===== src/rtl/spi_arb_pkg.sv =====
// Shared types and constants for the SPI flash arbiter and its wake sequencer.
package spi_arb_pkg;

    typedef enum logic [2:0] {
        StWakeCs    = 3'd0,
        StWakeShift = 3'd1,
        StWakeEnd   = 3'd2,
        StWaitRes   = 3'd3,
        StIdle      = 3'd4,
        StOwnA      = 3'd5,
        StOwnB      = 3'd6,
        StGuard     = 3'd7
    } arb_state_t;

    typedef enum logic {
        OwnerA = 1'b0,
        OwnerB = 1'b1
    } owner_t;

    // Release-from-deep-power-down opcode.
    localparam logic [7:0] WAKE_CMD_DEFAULT = 8'hAB;

    // Width of the shared down-counter covering every timed state.
    function automatic int unsigned cnt_width(input int unsigned clk_div,
                                              input int unsigned t_res,
                                              input int unsigned guard);
        int unsigned m;
        m = 16 * clk_div;
        if (t_res > m) m = t_res;
        if (guard > m) m = guard;
        return $clog2(m + 1);
    endfunction

endpackage


===== src/rtl/spi_flash_wake_seq.sv =====
// Wake-up sequencer: decodes the wake states and the shared counter into pad levels,
// the next wake state/count, and a done pulse on the last WAIT_RES cycle.
module spi_flash_wake_seq
    import spi_arb_pkg::*;
#(
    parameter logic [7:0]  WAKE_CMD     = WAKE_CMD_DEFAULT,
    parameter int unsigned CLK_DIV      = 2,
    parameter int unsigned T_RES_CYCLES = 48,
    parameter int unsigned CNT_W        = 6
) (
    input  logic [2:0]       state,
    input  logic [CNT_W-1:0] cnt,
    output logic [2:0]       next_state,
    output logic [CNT_W-1:0] next_cnt,
    output logic             cs_b,
    output logic             sck,
    output logic             mosi,
    output logic             done
);

    localparam int unsigned      BitCycles = 2 * CLK_DIV;
    localparam logic [CNT_W-1:0] ShiftLoad = CNT_W'(16 * CLK_DIV - 1);
    localparam logic [CNT_W-1:0] ResLoad   = CNT_W'(T_RES_CYCLES - 1);

    arb_state_t  st;
    arb_state_t  st_d;
    logic [31:0] cnt_ext;
    logic [2:0]  bit_idx;

    assign st         = arb_state_t'(state);
    assign next_state = st_d;
    assign cnt_ext    = 32'(cnt);
    // Counting down from 16*CLK_DIV-1 makes the quotient the MSB-first bit index.
    assign bit_idx    = 3'(cnt_ext / BitCycles);

    always_comb begin
        st_d     = st;
        next_cnt = cnt;
        cs_b     = 1'b1;
        sck      = 1'b1;
        mosi     = 1'b0;
        done     = 1'b0;
        case (st)
            StWakeCs: begin
                cs_b     = 1'b0;
                mosi     = WAKE_CMD[7];
                st_d     = StWakeShift;
                next_cnt = ShiftLoad;
            end
            StWakeShift: begin
                cs_b = 1'b0;
                // Upper half of each bit period is the low phase, lower half the high phase.
                sck  = (cnt_ext % BitCycles) < CLK_DIV;
                mosi = WAKE_CMD[bit_idx];
                if (cnt == '0) begin
                    st_d = StWakeEnd;
                end else begin
                    next_cnt = cnt - CNT_W'(1);
                end
            end
            StWakeEnd: begin
                cs_b     = 1'b0;
                st_d     = StWaitRes;
                next_cnt = ResLoad;
            end
            StWaitRes: begin
                if (cnt == '0) begin
                    st_d = StIdle;
                    done = 1'b1;
                end else begin
                    next_cnt = cnt - CNT_W'(1);
                end
            end
            default: ;
        endcase
    end

endmodule


===== src/rtl/spi_flash_arbiter.sv =====
// Shares one SPI flash between two masters: wakes the flash after reset, then grants the
// bus round-robin, never cutting a transaction, with a guard gap between owners.
module spi_flash_arbiter
    import spi_arb_pkg::*;
#(
    parameter logic [7:0]  WAKE_CMD     = WAKE_CMD_DEFAULT,
    parameter int unsigned CLK_DIV      = 2,
    parameter int unsigned T_RES_CYCLES = 48,
    parameter int unsigned GUARD_CYCLES = 2
) (
    input  logic clk,
    input  logic reset,
    input  logic a_req,
    input  logic b_req,
    output logic a_gnt,
    output logic b_gnt,
    input  logic a_cs_b,
    input  logic a_sck,
    input  logic a_mosi,
    output logic a_miso,
    input  logic b_cs_b,
    input  logic b_sck,
    input  logic b_mosi,
    output logic b_miso,
    output logic spi_cs_b,
    output logic spi_sck,
    output logic spi_mosi,
    input  logic spi_miso,
    output logic ready
);

    localparam int unsigned      CNT_W     = cnt_width(CLK_DIV, T_RES_CYCLES, GUARD_CYCLES);
    localparam logic [CNT_W-1:0] GuardLoad =
        (GUARD_CYCLES > 0) ? CNT_W'(GUARD_CYCLES - 1) : '0;

    arb_state_t       state_q;
    arb_state_t       state_d;
    logic [CNT_W-1:0] cnt_q;
    logic [CNT_W-1:0] cnt_d;
    owner_t           last_q;
    owner_t           last_d;
    logic             ready_q;
    logic             ready_d;
    logic             a_gnt_q;
    logic             b_gnt_q;

    logic [2:0]       wake_next;
    logic [CNT_W-1:0] wake_cnt;
    logic             wake_cs_b;
    logic             wake_sck;
    logic             wake_mosi;
    logic             wake_done;

    logic             pad_cs_b;
    logic             pad_sck;
    logic             pad_mosi;

    spi_flash_wake_seq #(
        .WAKE_CMD     (WAKE_CMD),
        .CLK_DIV      (CLK_DIV),
        .T_RES_CYCLES (T_RES_CYCLES),
        .CNT_W        (CNT_W)
    ) u_wake_seq (
        .state      (state_q),
        .cnt        (cnt_q),
        .next_state (wake_next),
        .next_cnt   (wake_cnt),
        .cs_b       (wake_cs_b),
        .sck        (wake_sck),
        .mosi       (wake_mosi),
        .done       (wake_done)
    );

    always_comb begin
        state_d = state_q;
        cnt_d   = cnt_q;
        last_d  = last_q;
        ready_d = ready_q;
        unique case (state_q)
            StWakeCs, StWakeShift, StWakeEnd, StWaitRes: begin
                state_d = arb_state_t'(wake_next);
                cnt_d   = wake_cnt;
                if (wake_done) begin
                    ready_d = 1'b1;
                end
            end
            StIdle: begin
                // On a tie the master that did not own the bus last wins.
                if (a_req && (!b_req || last_q == OwnerB)) begin
                    state_d = StOwnA;
                end else if (b_req) begin
                    state_d = StOwnB;
                end
            end
            StOwnA: begin
                if (!a_req && a_cs_b) begin
                    last_d  = OwnerA;
                    state_d = (GUARD_CYCLES > 0) ? StGuard : StIdle;
                    cnt_d   = GuardLoad;
                end
            end
            StOwnB: begin
                if (!b_req && b_cs_b) begin
                    last_d  = OwnerB;
                    state_d = (GUARD_CYCLES > 0) ? StGuard : StIdle;
                    cnt_d   = GuardLoad;
                end
            end
            StGuard: begin
                if (cnt_q == '0) begin
                    state_d = StIdle;
                end else begin
                    cnt_d = cnt_q - CNT_W'(1);
                end
            end
            default: ;
        endcase
    end

    always_ff @(posedge clk or negedge reset) begin
        if (!reset) begin
            state_q <= StWakeCs;
            cnt_q   <= '0;
            last_q  <= OwnerB;
            ready_q <= 1'b0;
            a_gnt_q <= 1'b0;
            b_gnt_q <= 1'b0;
        end else begin
            state_q <= state_d;
            cnt_q   <= cnt_d;
            last_q  <= last_d;
            ready_q <= ready_d;
            a_gnt_q <= (state_d == StOwnA);
            b_gnt_q <= (state_d == StOwnB);
        end
    end

    always_comb begin
        pad_cs_b = wake_cs_b;
        pad_sck  = wake_sck;
        pad_mosi = wake_mosi;
        a_miso   = 1'b0;
        b_miso   = 1'b0;
        case (state_q)
            StOwnA: begin
                pad_cs_b = a_cs_b;
                pad_sck  = a_sck;
                pad_mosi = a_mosi;
                a_miso   = spi_miso;
            end
            StOwnB: begin
                pad_cs_b = b_cs_b;
                pad_sck  = b_sck;
                pad_mosi = b_mosi;
                b_miso   = spi_miso;
            end
            default: ;
        endcase
    end

    // Reset forces the pads idle in the same cycle, even though WAKE_CS is the reset state.
    assign spi_cs_b = pad_cs_b | ~reset;
    assign spi_sck  = pad_sck | ~reset;
    assign spi_mosi = pad_mosi & reset;

    assign a_gnt = a_gnt_q;
    assign b_gnt = b_gnt_q;
    assign ready = ready_q;

endmodule


===== config.mk =====
export PLATFORM = asap7
export DESIGN_NAME = spi_flash_arbiter
export DESIGN_NICKNAME = d
export VERILOG_FILES = /design/src/rtl/spi_arb_pkg.sv /design/src/rtl/spi_flash_wake_seq.sv /design/src/rtl/spi_flash_arbiter.sv
export SDC_FILE = /design/constraint.sdc
export NUM_CORES = 1
export LEC_CHECK = 0
export ABC_AREA = 1
export BUFFER_PORTS_ARGS = -buffer_cell BUFx2_ASAP7_75t_R
export CORE_MARGIN = 3
export CORE_UTILIZATION = 57
export CORNER = BC
export CTS_BUF_LIST = BUFx16f_ASAP7_75t_R
export CTS_CLUSTER_DIAMETER = 8
export DETAILED_ROUTE_END_ITERATION = 10
export PLACE_DENSITY = 0.89
export SLEW_MARGIN = 20
export SYNTH_ARGS = -nofsm -noshare
export SYNTH_HDL_FRONTEND = slang
export SYNTH_SLANG_ARGS = --single-unit
export TNS_END_PERCENT = 30

===== constraint.sdc =====
# times in ps, capacitances in fF
create_clock -name clk -period 232 [get_ports clk]
set_clock_uncertainty 5 [all_clocks]
set_input_delay 58 -clock clk [delete_from_list [all_inputs] [get_ports clk]]
set_output_delay 58 -clock clk [all_outputs]
set_load 3 [all_outputs]

## After elaboration in Yosys (flattened, before gate mapping)

Memory sizes are Yosys's and may differ from the RTL's.
Index checks and enable logic that the tools add are counted.

- Register bits after elaboration: 13
- Latch bits: 0
- Memory bits (writable): 0
- Memory bits (read-only): 8
- Input bits: 11
- Memories: 1

Memory list:

| name | words | width | read ports | clocked after Yosys merged registers in | write ports | line | text |
|---|---|---|---|---|---|---|---|
| (no name shown) | 8 | 1 | 1 | 0 | 0 | spi_flash_wake_seq.sv:54 | `mosi = WAKE_CMD[bit_idx];` |

- Add/subtract/negate cells: 1
- Multipliers: 0
- Divide/modulo/power cells: 0
- Magnitude comparators: 2
- Equality and inequality tests: 12
- Shift-type cells: 0
- Muxes and demuxes: 27
- Bitwise operators: 4
- Reductions and logical operators: 16

Operator list:

| cell | count |
|---|---|
| 6-bit one-hot mux with 4 select lines | 1 |
| 3-bit equality test, second input constant | 6 |
| 3-bit two-way mux | 6 |
| 6-bit two-way mux | 3 |
| 6-bit one-hot mux with 3 select lines | 1 |
| 3-bit one-hot mux with 5 select lines | 1 |
| 3-bit one-hot mux with 4 select lines | 1 |
| 1-bit one-hot mux with 2 select lines | 5 |
| 1-bit two-way mux | 9 |
| 3-bit by 2-bit equality test with 1-bit output, second input constant | 2 |
| 6-bit logical NOT | 1 |
| 6-bit by 1-bit subtractor with 6-bit output, second input constant | 1 |
| 3-bit by 4-bit less-than comparator with 1-bit output, second input constant | 1 |
| 2-bit != test, second input constant | 2 |
| 4-bit by 3-bit != test with 1-bit output, second input constant | 1 |
| 4-bit AND reduction | 1 |
| 4-bit nonzero test | 1 |
| 4-bit OR reduction | 1 |
| 3-bit by 1-bit equality test with 1-bit output, second input constant | 1 |
| 1-bit logical AND | 3 |
| 3-bit logical NOT | 1 |
| 3-bit AND reduction | 1 |
| 3-bit OR reduction | 1 |
| 1-bit logical NOT | 2 |
| other kinds (8) | 9 |

## Depth between registers and ports, before layout

- Word-level depth: 6
- Gate-level depth with buffers: 8
- Depth with buffers taken out: 8

## Hierarchy

A second synthesis with hierarchy kept.

- Cell total of the unflattened synthesis: 192
- Area, all modules: 23.241 µm²

Modules (own cells, without submodules):

| module | instances | cells each | area an instance (µm²) | seq. area each (µm²) |
|---|---|---|---|---|
| spi_flash_arbiter | 1 | 135 | 17.481 | 4.928 |
| spi_flash_wake_seq | 1 | 57 | 5.759 | 0.000 |

## Least setup slack after synthesis

Ideal clock, no wire load.

- Kind: flip-flop to output port
- From: reg state_q[2]
- To: out spi_mosi
- Arrival: 142.4 ps
- Data required time: 169.0 ps
- Slack: 26.6 ps
- Cell stages (with the launch flop): 7
- Buffers on the path: 1
- Path through: DFFASRHQNx1 > BUFx12f > INVx8 > NAND3x1 > INVx1 > AO22x1 > OA21x2

- Longest elaborated chain between the ends: 4
- Elaborated cells on any way between the ends: 7
- Classes of those cells: eq/ne: 3; mux: 2; bitwise: 1; reduce/logical: 1

Ends and longest elaborated chain:

| what | line | text |
|---|---|---|
| from (decl) | spi_flash_arbiter.sv:36 | `arb_state_t state_q;` |
| from (signal assigned) | spi_flash_arbiter.sv:122 | `state_q <= StWakeCs;` |
| from (signal assigned) | spi_flash_arbiter.sv:129 | `state_q <= state_d;` |
| 3-bit by 1-bit equality test with 1-bit output / 3-bit logical NOT (equally long branches) | spi_flash_wake_seq.sv:43 | `case (st)` |
| 1-bit one-hot mux with 2 select lines | spi_flash_wake_seq.sv:43 |  |
| 1-bit one-hot mux with 2 select lines (*) | spi_flash_arbiter.sv:144 | `case (state_q)` |
| 1-bit bitwise AND (*) | spi_flash_arbiter.sv:164 | `assign spi_mosi = pad_mosi & reset;` |
| to (decl) | spi_flash_arbiter.sv:27 | `output logic spi_mosi,` |

Every way passes the cells marked *; elsewhere a longest branch is shown, timed or not.

## Worst setup path after layout

- From: reg state_q[2]
- To: out spi_cs_b

- Longest elaborated chain between the ends: 5
- Elaborated cells on any way between the ends: 9
- Classes of those cells: eq/ne: 4; mux: 2; bitwise: 1; reduce/logical: 2

Ends and longest elaborated chain:

| what | line | text |
|---|---|---|
| 3-bit by 2-bit equality test with 1-bit output (tied with other cells) | spi_flash_wake_seq.sv:43 |  |
| 3-bit OR reduction (no source line) | - |  |
| 1-bit two-way mux | spi_flash_wake_seq.sv:43 |  |
| 1-bit one-hot mux with 2 select lines (*) | spi_flash_arbiter.sv:144 |  |
| 1-bit bitwise OR (*) | spi_flash_arbiter.sv:162 | `assign spi_cs_b = pad_cs_b \| ~reset;` |
| to (decl) | spi_flash_arbiter.sv:25 | `output logic spi_cs_b,` |

Marked as above.

==> flow_metrics.tcl <==
set metrics [dict create \
    yosysWarnings 1 \
    drive_gt1_frac 0.4066 \
    hold_class "input pin to asynchronous set/reset pin" \
    ir_worst_vdd_mv 18.49 \
    syn-cell-area_um2 16.49 \
    yosys.area_share.adder 0 \
    cp.arrival_ps 172 \
    fillers 126 \
    max_stage_delay_ps 43 \
    rsz0062_at_grt "true" \
    crit_start "state_q[2]$_DFF_PN0_" \
    route.m3.wl_um 197 \
    powerDensity_nw_per_um2 36280 \
    dp_hpwl_um 293.1 \
    cp-end-kind "primary output" \
    tightest_slew_ps 51.41 \
    n_antenna_cell 0 \
    synth_xor_area_frac 0.01945 \
    synth-async-reset-ratio 1.000 \
    avgSynthCellArea_um2 0.1288 \
    ys_types 28 \
    fp.dieH_um 11.38 \
    final_common_cell "BUFx3" \
    finalSetupTns_ps -5.777 \
    port_buffers 18 \
    mostFrequentLayoutCells "BUFx3, NAND2x1, INVx1, BUFx2" \
    coreArea_um2 27.43 \
    cp_slowest_cell "DFFASRHQNx1" \
    synth_comb_area_leader "simple AND/OR/NAND/NOR gates" \
    setup_ws_ps -3.384 \
    io_pins 19 \
    max_freq_mhz 4248 \
    rows 19 \
    clk_path_buf_depth 2 \
    drc 0 \
    die_w_um 11.38 \
    postLayoutCellArea_um2 22.57 \
    fin_crit_ps 235.4 \
    cts_made_buffers 3 \
    crit_fanout 5 \
    slew_headroom 0.8393 \
    reg2reg_from "state_q[2]$_DFF_PN0_" \
    grt_max_degree 11 \
    dr.pass1.iters 2 \
    hold_viol 0 \
    slew_viol_final 0 \
    grt_pass1_wl_um 623 \
    start_kind "flip-flop" \
    h-tree-depth 1 \
    cts.sinks 13 \
    worstPathCellList "BUFx6f > INVx8 > AND3x4 > AND2x4 > OR4x1 > BUFx3" \
    start_util 0.6013 \
    grt_pass1_vias 1290 \
    cts-root-buf "BUFx16f" \
    grt_usage 0.03861 \
    total_power_uw 818.8 \
    violations "negative setup slack" \
    yosysSeqAreaShare 0.2989 \
    wl_um 421 \
    die_area_um2 129.5 \
    cellLeakagePower_uw 0.01456 \
    synth_compound_area_frac 0.2431 \
    hold_buffers 0 \
    wire_per_inst_um 1.914 \
    area_growth_pct 36.87 \
    cp_top_family "simple AND/OR/NAND/NOR gates" \
    vias 1320 \
    fin_nets 194 \
    period_share 1.015 \
    cp_num_buf_inv 3 \
    synth-main-ff-cell "DFFASRHQNx1" \
    setup_viol 2 \
    place_area_um2 19.49 \
    clk_pin_slew_ps 8 \
    required_ps 169 \
    synthCells 128 \
    wl_m2_um 122 \
    status "finished with violations" \
    first_iter_violations 13 \
    wl_m4_um 90 \
    ant_nets 0 \
    cap_violations 0 \
    synth_seq_cells 13 \
    grt.overflow.total 0 \
    clock_latency_ps 28 \
    place.gp.congestion 0.5169 \
    cts_tree "built" \
    synth_simple_gate_area_frac 0.3422 \
    path_class "flip-flop to primary output" \
    viasPerCell 6.000 \
]
## flip-flops by register name, summed over array words and instances, names as in the netlist
name,flops
a_gnt,1
b_gnt,1
cnt_q,6
last_q,1
ready,1
state_q,3
## synth_stat cells (all sizes together), types with 2 or more instances
| cell type | number | area [um2] |
|---|---|---|
| AND2 | 8 | 0.6998 |
| AND3 | 2 | 0.2916 |
| AO21 | 8 | 0.6998 |
| AOI21 | 9 | 1.050 |
| AOI22 | 2 | 0.2916 |
| BUF | 3 | 0.5540 |
| DFFASRHQN | 13 | 4.928 |
| INV | 18 | 0.9914 |
| NAND2 | 23 | 2.187 |
| NAND3 | 3 | 0.4811 |
| NOR2 | 16 | 1.633 |
| OA21 | 4 | 0.4082 |
| OAI21 | 10 | 1.166 |
| XOR2 | 2 | 0.3208 |
## worst reg2reg max path, stage by stage, from the launching register on
cell	delay, ps
DFFASRHQNx1	43
BUFx6f	19
INVx8	9
AND3x4	23
BUFx3	16
OAI21x1	21
NAND2x2	31
NOR2x1	14
AOI21x1	10
## power breakdown
part	internal, uW	switching, uW	leakage (uW)
clock network	119	40.2	0.000995
logic	228	260	0.0121
registers	135	37.1	0.00149
total	482	337	0.0146
## cell families after synthesis
group | Yosys count
compound gates | 36
xor+xnor | 2
buf+inv | 21
flops | 13
other cells | 1
simple gates | 55
## metrics by stage
stage	setup WS [ps]	instances	hold WS, ps	util
global placement	12.39	200	40.86	0.7108
detailed placement	11.71	200	41.91	0.7108
CTS	-7.562	213	24.11	0.7884
global route	-6.481	220	23.67	0.8230
floorplan	26.55	140	27.21	-
finish	-3.384	220	23.26	0.8230
## cell type report
| class | count | area [um2] | share of cell area |
|---|---|---|---|
| Clock buffer | 3 | 0.9623 | 0.04264 |
| Clock inverter | 1 | 0.04374 | 0.001938 |
| Inverter | 18 | 1.050 | 0.04651 |
| Multi-Input combinational cell | 93 | 10.28 | 0.4554 |
| Sequential cell | 13 | 4.928 | 0.2183 |
| Tap cell | 38 | 1.108 | 0.04910 |
| Tie cell | 13 | 0.5686 | 0.02519 |
| Timing Repair Buffer | 41 | 3.630 | 0.1609 |
## routing by layer
| layer | vias up | GRT usage | part of all wire |
|---|---|---|---|
| M4 | 5 | 0.02968 | 0.21 |
| M5 | 0 | 0.01688 | 0.024 |
| M2 | 709 | 0.07186 | 0.29 |
| M1 | 505 | - | - |
| M6 | 0 | 0 | 0 |
| M7 | - | 0 | 0 |
| M3 | 101 | 0.07182 | 0.47 |
## timing repair
action                     CTS  global route
setup buffers                9             7
pin swaps                    6             3
setup endpoints to repair    3             3
resized for setup            6             6
## worst paths after layout
kind / to / depth (start not counted) / slack, ps
max: spi_cs_b / 6 / -3
min: cnt_q[2]$_DFFE_PN0P_ / 1 / 23
max reg2reg: cnt_q[5]$_DFFE_PN0P_ / 8 / 28
min reg2reg: ready$_DFFE_PN0P_ / 2 / 42
max in group asynchronous: state_q[0]$_DFF_PN0_ / 2 / 162
min in group clk: ready$_DFFE_PN0P_ / 2 / 42
Note: power is estimated with default switching activity, not from simulation.
